`src/rtl/alu_serial.sv`:
```
// alu_serial: byte-serial 8-bit-style ALU widened to WIDTH bits.
// An operation is latched on start, then processed one byte per clock,
// least-significant byte first, with the carry chained between bytes.
// The result and flags are registered on the last byte and held until
// the next operation completes.
//
// Ports:
//   clk    - clock, rising-edge active
//   reset  - asynchronous active-high reset
//   start  - begin an operation (ignored while busy)
//   func   - 0 ADD, 1 ADC, 2 SUB, 3 SBC, 4 AND, 5 XOR, 6 OR, 7 CP, 8 ADDW, 9-15 illegal
//   x, y   - operands
//   f_in   - incoming flags {S,Z,-,H,-,V,N,C} at bits 7,6,4,2,1,0
//   busy   - operation in progress
//   done   - one-cycle pulse when out/f are updated
//   out    - registered result
//   f      - registered result flags, same bit map as f_in
module alu_serial #(
    parameter int unsigned WIDTH = 16
) (
    input  logic             clk,
    input  logic             reset,
    input  logic             start,
    input  logic [3:0]       func,
    input  logic [WIDTH-1:0] x,
    input  logic [WIDTH-1:0] y,
    input  logic [7:0]       f_in,
    output logic             busy,
    output logic             done,
    output logic [WIDTH-1:0] out,
    output logic [7:0]       f
);

    localparam int unsigned NBytes = WIDTH / 8;

    localparam logic [3:0] FnAdd  = 4'd0;
    localparam logic [3:0] FnAdc  = 4'd1;
    localparam logic [3:0] FnSub  = 4'd2;
    localparam logic [3:0] FnSbc  = 4'd3;
    localparam logic [3:0] FnAnd  = 4'd4;
    localparam logic [3:0] FnXor  = 4'd5;
    localparam logic [3:0] FnOr   = 4'd6;
    localparam logic [3:0] FnCp   = 4'd7;
    localparam logic [3:0] FnAddw = 4'd8;

    typedef enum logic [0:0] {StIdle, StRun} state_e;

    state_e           state_q;
    logic [WIDTH-1:0] x_q;
    logic [WIDTH-1:0] y_q;
    logic [WIDTH-1:0] res_q;
    logic [3:0]       func_q;
    logic [7:0]       fin_q;
    logic             carry_q;
    logic [1:0]       idx_q;

    logic             init_carry;
    logic             is_sub;
    logic [7:0]       x_byte;
    logic [7:0]       y_byte;
    logic [8:0]       sum9;
    logic             c4;
    logic             c7;
    logic             c8;
    logic [7:0]       byte_res;
    logic [WIDTH-1:0] res_full;
    logic [WIDTH-1:0] x_rot;
    logic             last_byte;
    logic [WIDTH-1:0] out_d;
    logic [7:0]       f_d;

    // Carry seeded into byte 0, derived from the not-yet-latched inputs.
    always_comb begin
        init_carry = 1'b0;
        case (func)
            FnAdc:        init_carry = f_in[0];
            FnSub, FnCp:  init_carry = 1'b1;
            FnSbc:        init_carry = ~f_in[0];
            default:      init_carry = 1'b0;
        endcase
    end

    // One byte step of the datapath.
    always_comb begin
        is_sub = (func_q == FnSub) || (func_q == FnSbc) || (func_q == FnCp);
        x_byte = x_q[7:0];
        y_byte = is_sub ? ~y_q[7:0] : y_q[7:0];
        sum9   = {1'b0, x_byte} + {1'b0, y_byte} + {8'd0, carry_q};
        // Carries into bit 4 and bit 7 recovered from sum and operand bits.
        c4     = sum9[4] ^ x_byte[4] ^ y_byte[4];
        c7     = sum9[7] ^ x_byte[7] ^ y_byte[7];
        c8     = sum9[8];

        byte_res = sum9[7:0];
        case (func_q)
            FnAnd:   byte_res = x_q[7:0] & y_q[7:0];
            FnXor:   byte_res = x_q[7:0] ^ y_q[7:0];
            FnOr:    byte_res = x_q[7:0] | y_q[7:0];
            default: byte_res = sum9[7:0];
        endcase

        // New byte enters at the top; after NBytes steps res_full is the full word.
        res_full  = WIDTH'({byte_res, res_q} >> 8);
        // x is rotated rather than shifted so the original operand is back in
        // place on the last step (needed by CP and illegal funcs).
        x_rot     = WIDTH'({x_q[7:0], x_q} >> 8);
        last_byte = (idx_q == 2'(NBytes - 1));
    end

    // Final result and flags; only meaningful on the last byte step. The top
    // byte's bit-3 and bit-7 carries are the word's H and V sources.
    always_comb begin
        out_d = res_full;
        f_d   = 8'h00;
        case (func_q)
            FnAdd, FnAdc, FnSub, FnSbc, FnCp, FnAddw: begin
                f_d[7] = res_full[WIDTH-1];
                f_d[6] = (res_full == '0);
                f_d[4] = c4;
                f_d[2] = c7 ^ c8;
                f_d[1] = is_sub;
                f_d[0] = c8;
                if (func_q == FnCp) begin
                    out_d = x_rot;
                end
                if (func_q == FnAddw) begin
                    f_d[7] = fin_q[7];
                    f_d[6] = fin_q[6];
                    f_d[2] = fin_q[2];
                end
            end
            FnAnd, FnXor, FnOr: begin
                f_d[7] = res_full[WIDTH-1];
                f_d[6] = (res_full == '0);
                f_d[4] = 1'b1;
                f_d[2] = ^res_full;
            end
            default: begin
                out_d = x_rot;
                f_d   = fin_q;
            end
        endcase
        if (func_q <= FnAddw) begin
            f_d[5] = out_d[WIDTH-3];
            f_d[3] = out_d[WIDTH-5];
        end
    end

    always_ff @(posedge clk or posedge reset) begin
        if (reset) begin
            state_q <= StIdle;
            x_q     <= '0;
            y_q     <= '0;
            res_q   <= '0;
            func_q  <= 4'd0;
            fin_q   <= 8'h00;
            carry_q <= 1'b0;
            idx_q   <= 2'd0;
            busy    <= 1'b0;
            done    <= 1'b0;
            out     <= '0;
            f       <= 8'h00;
        end else begin
            done <= 1'b0;
            case (state_q)
                StIdle: begin
                    if (start) begin
                        x_q     <= x;
                        y_q     <= y;
                        res_q   <= '0;
                        func_q  <= func;
                        fin_q   <= f_in;
                        carry_q <= init_carry;
                        idx_q   <= 2'd0;
                        busy    <= 1'b1;
                        state_q <= StRun;
                    end
                end
                StRun: begin
                    x_q     <= x_rot;
                    y_q     <= y_q >> 8;
                    res_q   <= res_full;
                    carry_q <= c8;
                    idx_q   <= idx_q + 2'd1;
                    if (last_byte) begin
                        out     <= out_d;
                        f       <= f_d;
                        done    <= 1'b1;
                        busy    <= 1'b0;
                        state_q <= StIdle;
                    end
                end
                default: state_q <= StIdle;
            endcase
        end
    end

endmodule
```
`config.mk`:
```
export PLATFORM = ihp-sg13g2
export DESIGN_NAME = alu_serial
export DESIGN_NICKNAME = d
export VERILOG_FILES = /design/src/rtl/alu_serial.sv
export SDC_FILE = /design/constraint.sdc
export NUM_CORES = 1
export LEC_CHECK = 0
export ABC_AREA = 0
export BUFFER_PORTS_ARGS = -buffer_cell sg13g2_buf_1
export CORE_MARGIN = 24
export CORE_UTILIZATION = 53
export CTS_CLUSTER_SIZE = 8
export DETAILED_ROUTE_END_ITERATION = 16
export PLACE_DENSITY = 0.86
export SETUP_SLACK_MARGIN = 0.4
export SYNTH_ARGS = -nofsm -noshare
export SYNTH_HDL_FRONTEND = slang
export SYNTH_SLANG_ARGS = --single-unit
```
`constraint.sdc`:
```
create_clock -name clk -period 2.2 [get_ports clk]
set_clock_uncertainty 0.15 [all_clocks]
set_input_delay 0.44 -clock clk [delete_from_list [all_inputs] [get_ports clk]]
set_output_delay 0.44 -clock clk [all_outputs]
set_load 0.01 [all_outputs]
```
---- Word-level counts from Yosys, hierarchy flattened ----
Index checks and enable logic that the tools add are counted.
storage, ports and cells
  register bits ........................... 90
  input port bits ......................... 47
  output and inout port bits .............. 26
  logic and storage cells ................. 87
operators by class
  $add $sub $neg .......................... 3
  $lt $le $gt $ge ......................... 1
  equality and inequality tests ........... 15
  muxes and demuxes ....................... 33
  bitwise logic cells ..................... 11
  reductions and logical operators ........ 12
operator list
  cell                number
  $pmux 16 s2         4
  $mux 16             4
  $pmux 8 s3          1
  $eq 4x3->1 const B  5
  $eq 4x2->1 const B  4
  $logic_not 16->1    1
  $reduce_xor 16->1   1
  $mux 1              12
  $pmux 2 s2          3
  $pmux 1 s2          5
  $add 8x8->9         1
  $add 9x1->9         1
  $reduce_or 9->1     1
  $and 8x8->8         1
  $eq 4x1->1 const B  2
  $mux 8              1
  $not 8->8           1
  $or 8x8->8          1
  $xor 8x8->8         1
  $reduce_and 2->1    3
  $reduce_or 6->1     1
  $xor 1x1->1         5
  $eq 4x4->1 const B  1
  $le 4x4->1 const B  1
  other kinds (11)    14

---- Longest topological paths before layout ----
Gate-level depths: netlist of run 1.
  depth in word-level cells ............... 11
  depth in mapped cells ................... 14
  mapped depth without buffers ............ 11

---- Worst setup path before layout of run 1 ----
No wires, ideal clock.
  path type ............................... reg-to-reg
  start ................................... register func_q[1]
  end ..................................... register f[7]
  setup time .............................. 0.126 ns
  arrival time ............................ 1.817 ns
  data required time ...................... 1.924 ns
  path slack .............................. 0.106 ns
  stages on the path, launching flop included .. 14
  buffers on the path ..................... 2
  period minus slack after synthesis ...... 2.094 ns
  cells stage by stage .................... dfrbpq_1 > buf_8 > nor2b_2 > a21oi_2 > nor3_1 > a22oi_1 > buf_2 > a221oi_1 > a22oi_1 > nor3_2 > xnor2_1 > mux2_1 > a221oi_1 > a21oi_1
on the way
  cells in the longest elaborated chain, start to end .. 9
  elaborated cells on any way between the ends .. 19
  classes of those cells .................. add/sub: 2; eq/ne: 8; mux: 4; reduce/logical: 5
ends and longest elaborated chain
  item                           RTL line  RTL
  start, declared                52        logic [3:0] func_q;
  start signal, assigned         171       func_q <= func;
  $eq 4x2->1                     85, 115
  $logic_or 1x1->1 (2 in a row)  85        is_sub = (func_q == FnSub) || (func_q == FnSbc) || (func_q == FnCp);
  $mux 8                         87        y_byte = is_sub ? ~y_q[7:0] : y_q[7:0];
  $add 8x8->9                    88        sum9 = {1'b0, x_byte} + {1'b0, y_byte} + {8'd0, carry_q};
  $add 9x1->9                    88
  $pmux 8 s3                     95        case (func_q)
  $mux 2                         126       if (func_q == FnAddw) begin
  $pmux 2 s2 *                   115       case (func_q)
  end signal, assigned           162       f <= 8'h00;
  end signal, assigned           187       f <= f_d;
  end, declared                  31        output logic [7:0] f
Every way passes the cells marked *; elsewhere a longest branch is shown, timed or not.
A chain may end at the register's enable or synchronous reset.

---- Worst setup path after layout of run 1 ----
  start ................................... register func_q[3]
  end ..................................... register f[7]
The elaborated chain is that of the path after synthesis.

==> results of run 1 <==
-- cell type report --
type	instances	area share, %
Clock buffer	17	3.41
Multi-Input combinational cell	512	45.4
Timing Repair Buffer	211	14.5
Sequential cell	82	35.1
Clock inverter	14	0.664
Inverter	21	1.01
-- worst register-to-register path, stage delays in order (launching register included) --
cell             delay, ns
sg13g2_dfrbpq_2       0.20
sg13g2_nand2b_1       0.12
sg13g2_buf_8          0.11
sg13g2_nor3_2         0.11
sg13g2_o21ai_1        0.07
sg13g2_buf_2          0.12
sg13g2_a221oi_1       0.21
sg13g2_o21ai_1        0.09
sg13g2_buf_2          0.10
sg13g2_buf_1          0.08
sg13g2_a22oi_1        0.10
sg13g2_nor3_2         0.07
sg13g2_xnor2_1        0.12
sg13g2_mux2_1         0.22
sg13g2_a221oi_1       0.16
sg13g2_a21oi_1        0.07
-- cell families (layout without fill, tap and decap cells) --
| kind of cell | count (synthesis) | after routing |
|---|---|---|
| AOI/OAI and AO/OA | 196 | 196 |
| buffers and inverters | 84 | 263 |
| muxes | 22 | 22 |
| and+or+nand+nor | 256 | 256 |
| DFF | 82 | 82 |
| xor gates and xnor gates | 38 | 38 |
-- registers in the layout, summed over array words and instances (netlist names) --
register / flops
busy: 1
carry_q: 1
done: 1
f: 8
fin_q: 8
func_q: 4
idx_q: 2
out: 16
res_q: 8
state_q: 1
x_q: 16
y_q: 16
-- worst paths after layout --
kind	startpoint	slack (ns)	cells after the start	to
worst max-delay path	func_q[3]$_DFFE_PP0P_	-0.02	15	f[7]$_DFFE_PP0P_
min in group asynchronous	reset	0.20	2	res_q[15]$_DFFE_PP0P_
worst max register to register	func_q[3]$_DFFE_PP0P_	-0.02	15	f[7]$_DFFE_PP0P_
worst min-delay path	y[10]	0.11	3	y_q[10]$_DFFE_PP0P_
worst min register to register	out[12]$_DFFE_PP0P_	0.13	2	out[12]$_DFFE_PP0P_
max in group asynchronous	reset	1.18	4	out[8]$_DFFE_PP0P_
-- synth_stat cells, drive strengths merged --
cell type and n:
a22oi 10, nor2 29, nand2b 15, o21ai 79, and2 38, xor2 6
nor4 9, buf 63, a21o 7, and3 2, a21oi 90, inv 21
or3 2, xnor2 32, or2 5, dfrbpq 82, nand4 7, or4 2
mux2 22, a221oi 10, nor2b 13, nand2 90, nand3b 6, nor3 19
nand3 19
-- what timing repair did --
action	4_1_cts	5_1_grt
setup buffers	33	17
endpoints found under the setup margin	25	30
pin swaps	25	18
resized for setup	31	34
-- through the flow --
| step | TNS, ns | worst slack [ns] | std cells | utilization [%] |
|---|---|---|---|---|
| 3_3_place_gp | 0 | 0.0703 | 776 | 58.1 |
| 6_report | -0.0242 | -0.0222 | 857 | 64.4 |
| 5_1_grt | -0.884 | -0.153 | 857 | 64.4 |
| 3_5_place_dp | -0.169 | -0.0726 | 776 | 58.1 |
| 4_1_cts | 0 | 0.166 | 840 | 62.8 |
| 2_1_floorplan | 0 | 0.138 | 678 | - |
-- metal layers --
layer	routed length [um]	track usage, %	vias to the layer above
Metal1	-	-	2728
Metal3	10200	14.4	347
Metal5	27	0	-
Metal2	11000	22.8	2620
Metal4	2040	0.401	2
-- placed cells by master (no fill, tap or decap), types with 10 or more instances in the layout --
master	instances
sg13g2_buf_1	180
sg13g2_a21oi_1	81
sg13g2_nand2_1	80
sg13g2_o21ai_1	79
sg13g2_dfrbpq_1	76
sg13g2_and2_1	36
sg13g2_inv_1	34
sg13g2_xnor2_1	32
sg13g2_buf_2	24
sg13g2_nor2_1	23
sg13g2_mux2_1	22
sg13g2_buf_8	20
sg13g2_nand3_1	19
sg13g2_nand2b_1	15
sg13g2_nor3_1	13
sg13g2_nand2_2	10
sg13g2_a22oi_1	10
sg13g2_a221oi_1	10
sg13g2_nor2b_1	10
==> results.txt, run 1 <==
Hold is met by 0.107 ns. The run gives 1 as the warning count from the yosys run. The tools report the post-route cell area as 0.0115 mm^2. Among all stages on the critical path, the largest delay is contributed by sg13g2_mux2_1.

The longest clock path from root to sink contains 2 buffers. The HPWL after detailed placement was 17300 um; the mean routed wirelength per cell was 27.1 um. CTS saw 82 sinks.

Dividing the synthesized area by the synthesized cell count gives 14.2 um^2. The flip-flop and latch count after synthesis is 82. Setup repair after global routing could not meet its margin everywhere. The die extent in y came out at 183 um. Across the run, the number of max-cap violations was 0. Nature of the critical path startpoint: a flop.

For this run, design rule violations remaining after detail routing come to 0. The floorplan step defined a die boundary enclosing 0.0335 mm^2. The final count of pins violating max slew came out at 0. Multiplexer cells account for 4.13% of the synthesized area. The synthesized netlist devotes 19.5% of its cell area to compound gates. TritonCTS built the clock tree. Of the synthesized area, sequential elements account for 41.6%. The worst hold path belongs to the class input port to flop. The number of buffers and inverters on the critical path is 4. The detail route stage leaves a number of antenna-violating nets equal to 0. The run gives 1 as the max-fanout violation count. The post-synthesis net count was 725.

The net count of the finished layout is 892. The maximum level of the CTS H-tree came out at 4. The first global-routing pass estimated 35800 um of wire. The cell row count came out at 35.

The nature of the critical path endpoint was a flop. The checks that failed: max-fanout violations, negative setup slack. The count of hold buffers inserted by post-cts repair is 0. The die is 183 um wide. Summing all multi-input logic gate instances after layout gives 0.00521 mm^2. In this run the biggest area consumer among cell types represents 41.6% of the synthesized area.

Final hold violation count: 0. Compared with the post-synthesis result, the final layout area differs by 18.9%. After Yosys synthesis, and, or, nand and nor cells account for 22.9% of the synthesized area.

The synthesized instance count is 678. Derived from the worst setup path, the maximum achievable clock frequency is 450 MHz. For the total number of vias, the log shows 5697. The flow ran to the end, but the final reports show violations. The cell family contributing the most delay on the critical path is compound AO/OA/AOI/OAI gates. The cell type with the highest aggregate area in the netlist is sg13g2_dfrbpq_1.

For the total area of sequential cells, the log shows 0.00403 mm^2. Using the TritonRoute via totals, the vias-per-cell ratio works out to 6.65. After clock tree synthesis, the clock-pin slew on the worst setup and hold paths is 0.04 ns. Counting the fill cells in the layout gives 864. The tree is rooted in a sg13g2_buf_4. The setup path with the least slack is of type flop to flop. Along the worst path, the maximum fanout reaches 6. The part of the cycle the worst path needs is 101%, and the xor and xnor fraction of the mapped netlist area is 5.71%. The final worst slack was -0.0222 ns. Yosys attributes the largest share of cell area to sg13g2_dfrbpq_1, sg13g2_a21oi_1, sg13g2_o21ai_1. The worst path needs 2.22 ns of the cycle, external delays included. For the standard cell core area, the log shows 0.0178 mm^2. The clock latency on the worst-skew pair is 0.35 ns, and the CTS buffer count is 17.

The tools report the synthesized area as 0.00966 mm^2. By area, the combinational part of the netlist is dominated by simple AND/OR/NAND/NOR gates. For this block, the routed nets add up to 23300 um of wire. For the pin with the worst max-slew slack, the measured transition is 0.521 ns. The data required time at the worst endpoint was 2.27 ns; the area of placed instances was 0.0104 mm^2. STA puts the critical path data arrival time at 2.29 ns. The largest single stage delay on the critical path is 0.22 ns.

The number of antenna diodes in the final layout is 0. The logs give 54.1% for the initial core utilization and 0 for the number of antenna violations at the first check in global routing. Global routing finished with a remaining overflow of 0.

Walking the worst path, the cells encountered are nand2b_1 > buf_8 > nor3_2 > o21ai_1 > buf_2 > a221oi_1 > o21ai_1 > buf_2 > buf_1 > a22oi_1 > nor3_2 > xnor2_1 > mux2_1 > a221oi_1 > a21oi_1. In this run the count of I/O pins placed on the die edge is 73. The synthesized netlist contains 31 unique library cells. Global routing used 9.16% of the available tracks. The design received a total of 0 well taps at floorplan. During placement, the flow inserted port buffers numbering 72.

In the final layout, the share of cells above drive strength 1 is 11.2%. The pin count of the biggest net entering global routing was 17; the via count of the first global-routing pass was 5420. Setup violations remaining at the end of the flow were counted as 2. Routability-driven placement finished with a final weighted congestion of 0.512. The max-slew headroom at the worst pin is 79.2%, and the detailed router's first-iteration violation count is 430.

The pre-antenna-repair detailed-routing pass consisted of 4 iterations.
Power of run 1 is left out: the tool's default activity adds up to more than one toggle a clock period on the data nets, which glitch-free logic cannot reach.
==> run 2: changes to the inputs <==
- CORE_UTILIZATION: 53 -> 59
- PLACE_DENSITY: 0.86 -> 0.9
- clock period: 2.2 -> 2.35 ns (I/O delays scaled with it)
==> run 2 against run 1 <==
Effect of this change:
- the flow finishes with violations (max-fanout violations)
- sequential cell count stayed put
- maximum frequency is 0.56% higher
- first-iteration DRC count is 6.0% higher
- setup slack better by 0.16 ns
- critical path depth is 1 lower
- sequential share of layout area is 0.30 points higher
- worst hold slack better by 0.026 ns
- via count is 0.63% higher
- clock-buffer cell count stayed put
- global-route usage is 0.72 points higher
- critical endpoint is now res_q[15]$_DFFE_PP0P_
- highest routed layer unchanged
==> results.txt, run 2 (synthesis results as in run 1) <==
In the layout the commonest cells are sg13g2_buf_1, sg13g2_nand2_1, sg13g2_a21oi_1, sg13g2_o21ai_1, sg13g2_dfrbpq_1. Final hold violation count: 0. The maximum level of the CTS H-tree came out at 4. CTS placed an instance of sg13g2_buf_4 at the clock tree root.

The number of antenna violations at the first check in global routing is 0, and the quantity of I/O buffers inserted on ports is 72. Across the whole layout, storage elements account for 0.00403 mm^2. The run gives 0 as the max-cap check violation count. Based on the critical path, the design can be clocked at up to 453 MHz.

The max-slew headroom at the worst pin is 80.5%, and the wire length of the first global-routing pass is 35400 um. Of the available clock period, the critical path in the final layout requires 94.0%. In this run the worst path has a maximum fanout of 5.

The reg-to-reg startpoint is func_q[1]$_DFFE_PP0P_. Pin placement for this block handled 73 I/O pins. The path with the worst hold slack has its endpoint at out[12]$_DFFE_PP0P_. The minimum period implied by the final worst setup slack was 2.21 ns.

In the routed layout, each cell is associated on average with a via count of 6.68. The worst hold path begins at out[12]$_DFFE_PP0P_. The die is 176 um tall. For this configuration, the core starts out at a cell density of 60.6%. In the global route stage, overall resource usage came out at 9.88%. Measured in cells, the most critical reg-to-reg path has a length of 14. The number of tap cells added at floorplan was 0; the number of buffers between clock root and the deepest sink was 2. For the pin with the worst max-slew slack, the measured transition is 0.490 ns. The path class of the tightest hold or removal check is flop to flop. TritonCTS built the clock tree. Total number of vias: 5733. The worst hold path passes through 2 cells. The die outline width was 176 um. After the flow finishes, the layout carries non-filler instances totaling 858.

The clock latency on the worst-skew pair came out at 0.34 ns. STA classifies the critical path endpoint as a flop. The class of the most critical setup path was flop to flop.

The run gives 0.0310 mm^2 as the die footprint. Summed over all nets, the half-perimeter wirelength after detailed placement is 16700 um. The post-placement cell count is 774.

STA puts the critical path data required time at 2.42 ns. The logs give 17 for the CTS buffer count and 0.0159 mm^2 for the standard cell core area. Count of hold buffers inserted by post-cts repair: 0. Summed over all failing endpoints, the final setup total negative slack is 0 ns. Setup repair after global routing could not meet its margin everywhere. The weighted congestion at the end of routability-driven global placement was 0.527. The final layout contains 893 nets. The register-to-register setup slack is 0.14 ns. On the final layout, the worst hold slack is 0.133 ns. The cell row count was 33. OpenSTA, run right after detailed placement, puts the worst setup slack at -0.0107 ns.

Worst flop-to-flop path endpoint: res_q[15]$_DFFE_PP0P_. The library cell used most frequently in the layout, excluding fill and tap cells, is sg13g2_buf_1. After filler insertion, the fill cell instance count of the layout stands at 711.

The final reports fail on max-fanout violations. In the final layout, the share of cells above drive strength 1 is 9.56%. The logs give 0 for the post-detailed-route DRC marker count and 5 for the number of detailed-routing iterations run before antenna repair.

The pin count of the biggest net entering global routing came out at 17. In the final layout, the multi-input gates occupy 0.00517 mm^2. Max-fanout violation count: 1.

Nature of the critical path startpoint: a flop. Detailed router's first-iteration violation count: 456. The clock input transition at the sequential cells of the worst setup and hold paths came out at 0.04 ns. The tools report the via count of the first global-routing pass as 5445. The largest registers in the layout are out: 16 flops, x_q: 16 flops, y_q: 16 flops.

The logs give 0 for the final count of pins violating max slew and 0 for the global-route congestion overflow total. The number of diodes came out at 0. The detail route stage leaves a number of antenna-violating nets equal to 0. The final number of setup-violating endpoints is 0, and the worst path arrival time is 2.28 ns. The post-detailed-routing wire length came out at 22800 um. The run finished, with violations left. The number of clock sinks seen by CTS was 82; the mean routed wirelength per cell was 26.6 um. The tools report the final worst slack as 0.140 ns. Compared with the post-synthesis result, the final layout area differs by 18.1%.
-- run 2: cell types whose count changed in the layout (fill, tap and decap cells not counted), moves of 2 or more --
cell	before	now
sg13g2_buf_8	20	18
sg13g2_buf_1	180	189
sg13g2_dfrbpq_2	6	9
sg13g2_nor2_2	6	3
sg13g2_dfrbpq_1	76	73
sg13g2_buf_4	4	1
sg13g2_buf_2	24	21
sg13g2_nor2_1	23	26
sg13g2_nand2_2	10	4
sg13g2_nand2_1	80	86
-- run 2: layout make-up --
type / instances / area share (%)
multi-input cells: 512 / 45.4
repair buffers: 212 / 14.1
inverters: 21 / 1.02
flip-flops and latches: 82 / 35.4
clock inverters: 14 / 0.668
clock buffers: 17 / 3.44
-- run 2: stage by stage --
stage / util [%] / area (um^2)
after floorplan: - / 9660
after global placement: 64.9 / 10300
after detailed placement: 64.9 / 10300
after CTS: 70.8 / 11300
after global routing: 71.6 / 11400
final: 71.6 / 11400
-- run 2: critical path, stage by stage (launching register included) --
cell and delay [ns]:
sg13g2_dfrbpq_2 0.20, sg13g2_nor2b_2 0.16, sg13g2_nand3_1 0.12, sg13g2_a21oi_1 0.11, sg13g2_a22oi_1 0.09, sg13g2_buf_2 0.11
sg13g2_a221oi_1 0.17, sg13g2_buf_2 0.14, sg13g2_a21oi_1 0.08, sg13g2_nor3_2 0.16, sg13g2_xnor2_1 0.17, sg13g2_mux2_1 0.22
sg13g2_buf_2 0.09, sg13g2_nor3_2 0.06, sg13g2_nor2_1 0.05
-- run 2: worst max-delay path by stage --
stage	start	slack (ns)	cells past startpoint	endpoint
global route	y_q[0]$_DFFE_PP0P_	0.03	13	res_q[15]$_DFFE_PP0P_
detailed placement	func_q[2]$_DFFE_PP0P_	-0.01	11	f[7]$_DFFE_PP0P_
CTS	func_q[1]$_DFFE_PP0P_	0.31	14	res_q[15]$_DFFE_PP0P_
global placement	func_q[2]$_DFFE_PP0P_	0.10	11	f[7]$_DFFE_PP0P_
floorplan	func_q[1]$_DFFE_PP0P_	0.29	12	f[7]$_DFFE_PP0P_
finish	func_q[1]$_DFFE_PP0P_	0.14	14	res_q[15]$_DFFE_PP0P_
-- run 2: timing repair --
| action | CTS | global route |
|---|---|---|
| setup endpoints to repair | 14 | 25 |
| setup buffers | 46 | 7 |
| gates resized for setup | 30 | 22 |
| cloned | 0 | 0 |
| pin swaps | 28 | 26 |
-- run 2: routing by layer --
| metal | track usage (%) | wire, um | share of wire, % |
|---|---|---|---|
| Metal3 | 14.5 | 9790 | 43 |
| Metal2 | 25.0 | 10400 | 46 |
| Metal4 | 1.41 | 2540 | 11 |
| Metal5 | 0 | 60 | 0.26 |
Power of run 2 is left out for the same reason.
==> run 3: changes to the inputs <==
- BUFFER_PORTS_ARGS: -buffer_cell sg13g2_buf_1 -> default
- CORE_UTILIZATION: 59 -> 60
- DONT_BUFFER_PORTS: default -> 1
- PLACE_DENSITY: 0.9 -> 0.86
==> run 3 against run 2 <==
Effect of this change:
- the run still ends with max-fanout violations unresolved
- critical path depth did not move
- die area fell by 1.2%
- core utilization fell by 1.2 points
- setup slack got worse by 0.051 ns
- final area fell by 5.3%
- register-to-register slack got worse by 0.05 ns
- largest cell class unchanged
- first-iteration DRC count rose by 6.4%
- critical endpoint unchanged
- global-route usage fell by 0.25 points
==> results.txt, run 3 (synthesis results as in run 1) <==
The run finished, with violations left. The checks that failed: max-fanout violations. The tools report the maximum operating frequency as 442 MHz.

The logs give 16500 um for the HPWL after detailed placement and 4 for the maximum level of the CTS H-tree. Row generation in the floorplan step produced 32 rows. For the final hold violation count, the log shows 0. The tools report the post-route antenna net violation count as 0. The pin count of the biggest net entering global routing came out at 36. For this run, the share of the core covered by cells in the final layout is 70.4%.

For this block, the routed nets add up to 22400 um of wire. The wire length of the first global-routing pass is 34400 um, and the mean number of vias per cell is 6.99. The tools report the final count of pins violating max slew as 0. The nature of the critical path endpoint is a flop.

For the finished layout, the period the worst path requires is 2.26 ns. The nature of the critical path startpoint was a flop. The clock passes through at most 2 buffers.

The die extent in y is 175 um. The largest registers in the layout are out: 16 flops, x_q: 16 flops, y_q: 16 flops. In this run the standard cell core region covers 0.0153 mm^2. Across the run, the number of max-cap violations was 0.

For the worst setup path, the data arrival time is 2.33 ns. The run gives 5171 as the via count of the first global-routing pass. The mean routed wirelength per cell works out to 29.0 um. The delay contributed by the slowest stage of the critical path is 0.22 ns, and the die outline width is 175 um. Measured against its own limit, the worst slew margin works out to 86.2%. The data required time at the worst endpoint was 2.42 ns. Setup repair after global routing could not meet its margin everywhere. Setup violations remaining at the end of the flow were counted as 0. CTS placed an instance of sg13g2_buf_4 at the clock tree root.

Prior to clock tree synthesis, the placed netlist has a worst setup slack of 0.0650 ns. The CTS buffer count was 17. The area of placed instances is 0.00976 mm^2. In the layout the commonest cells are sg13g2_buf_1, sg13g2_nand2_1, sg13g2_a21oi_1, sg13g2_o21ai_1, sg13g2_dfrbpq_1. The detailed router's first-iteration violation count is 485, and the number of tap cells added at floorplan is 0. The later pin in the worst-skew pair is clocked with a latency of 0.34 ns.

The number of diodes was 0. After clock tree synthesis, the flow added hold-fix buffers numbering 0. The final route contains 5406 vias. The tools report the post-detailed-route DRC marker count as 0. The worst hold path belongs to the class input port to flop. The run gives 73 as the number of top-level pins. In this run the worst path has a maximum fanout of 5. With fillers left out, the area of the finished cells amounts to 0.0108 mm^2. The signal on the critical path passes through nor2b_2 > a21oi_2 > o21ai_1 > buf_2 > a221oi_1 > o21ai_1 > buf_1 > a22oi_1 > nor3_2 > xnor2_1 > mux2_1 > buf_4 > nor3_2 > nor2_1. By startpoint and endpoint, the worst setup path is classified as flop to flop. During placement, the flow inserted port buffers numbering 0. The critical path contains buffers and inverters numbering 3 combined. In the post-route analysis, the smallest setup slack over all paths is 0.0897 ns. The die covers 0.0306 mm^2. For this run, the total global-route usage over all layers was measured as 9.63%. The initial utilization of the core area, before any placement, comes to 63.0%.

For the max-fanout violation count, the log shows 1. Of the cells placed in the final design, the portion with a size suffix greater than 1 is 11.1%. The cell family with the largest share of critical-path delay was compound AO/OA/AOI/OAI gates.

Dividing the final minimum period by the clock period gives 96.2%. At the end of routability-driven placement, the weighted congestion stood at 0.523. The final layout contains 808 nets.

In the final timing run, aggregate negative setup slack is 0 ns. After global routing the overflow that remains totals 0. TritonCTS built the clock tree. The transition time of the tightest slew-check pin works out to 0.346 ns. Leaving out fill and tap cells, the most frequent cell in the layout is sg13g2_buf_1. The number of detailed-routing iterations run before antenna repair was 4; the number of clock sinks seen by CTS was 82.

The cell with the largest stage delay on the worst path is sg13g2_mux2_1. The number of antenna violations at the first check in global routing is 0, and the clock input transition at the sequential cells of the worst setup and hold paths is 0.04 ns. Relative to the synthesized area, the layout overhead comes to 11.8%.
[run 3: cell count changes in the layout (fill, tap and decap cells not counted), sizes merged]
cell  previous run  this run
buf            229       144
[run 3: worst register-to-register path, stage by stage, from the launching register on]
cell             delay, ns
sg13g2_dfrbpq_2       0.19
sg13g2_nor2b_2        0.17
sg13g2_a21oi_2        0.10
sg13g2_o21ai_1        0.11
sg13g2_buf_2          0.13
sg13g2_a221oi_1       0.13
sg13g2_o21ai_1        0.15
sg13g2_buf_1          0.11
sg13g2_a22oi_1        0.10
sg13g2_nor3_2         0.16
sg13g2_xnor2_1        0.15
sg13g2_mux2_1         0.22
sg13g2_buf_4          0.10
sg13g2_nor3_2         0.10
sg13g2_nor2_1         0.07
[run 3: layout make-up]
cell class,instances,area (um^2)
multi-input cells,512,5170
fillers,686,4530
flip-flops and latches,82,4030
repair buffers,127,1010
clock buffers,17,392
clock inverters,14,76.2
inverters,21,116
[run 3: layer usage]
| layer | vias to the layer above | track usage [%] | routed length, um | share of wire, % |
|---|---|---|---|---|
| Metal2 | 2514 | 22.6 | 10000 | 45 |
| Metal3 | 326 | 15.8 | 10300 | 46 |
| Metal4 | 4 | 0.953 | 2090 | 9.3 |
| Metal1 | 2562 | - | - | - |
| Metal5 | - | 0 | 11 | 0.049 |
[run 3: worst paths after layout]
| check | from | endpoint | depth (start not counted) | slack [ns] |
|---|---|---|---|---|
| worst max register to register | func_q[1]$_DFFE_PP0P_ | res_q[15]$_DFFE_PP0P_ | 14 | 0.09 |
| min in group asynchronous | reset | x_q[12]$_DFFE_PP0P_ | 1 | 0.18 |
| max in group asynchronous | reset | out[13]$_DFFE_PP0P_ | 4 | 1.25 |
| worst min-delay path | start | res_q[9]$_DFFE_PP0P_ | 1 | 0.07 |
| worst max-delay path | func_q[1]$_DFFE_PP0P_ | res_q[15]$_DFFE_PP0P_ | 14 | 0.09 |
| worst min register to register | y_q[9]$_DFFE_PP0P_ | y_q[1]$_DFFE_PP0P_ | 2 | 0.13 |
[run 3: per-stage QoR]
step | hold WS (ns) | cells
after floorplan | 0.113 | 678
after global placement | 0.120 | 694
after detailed placement | 0.122 | 694
after CTS | 0.0665 | 761
after global routing | 0.0487 | 773
final | 0.0735 | 773
[run 3: repair_timing]
action,4_1_cts,5_1_grt
endpoints found under the setup margin,17,25
setup buffers,36,12
gates resized for setup,29,24
pin swaps,26,16
Power of run 3 is left out for the same reason.
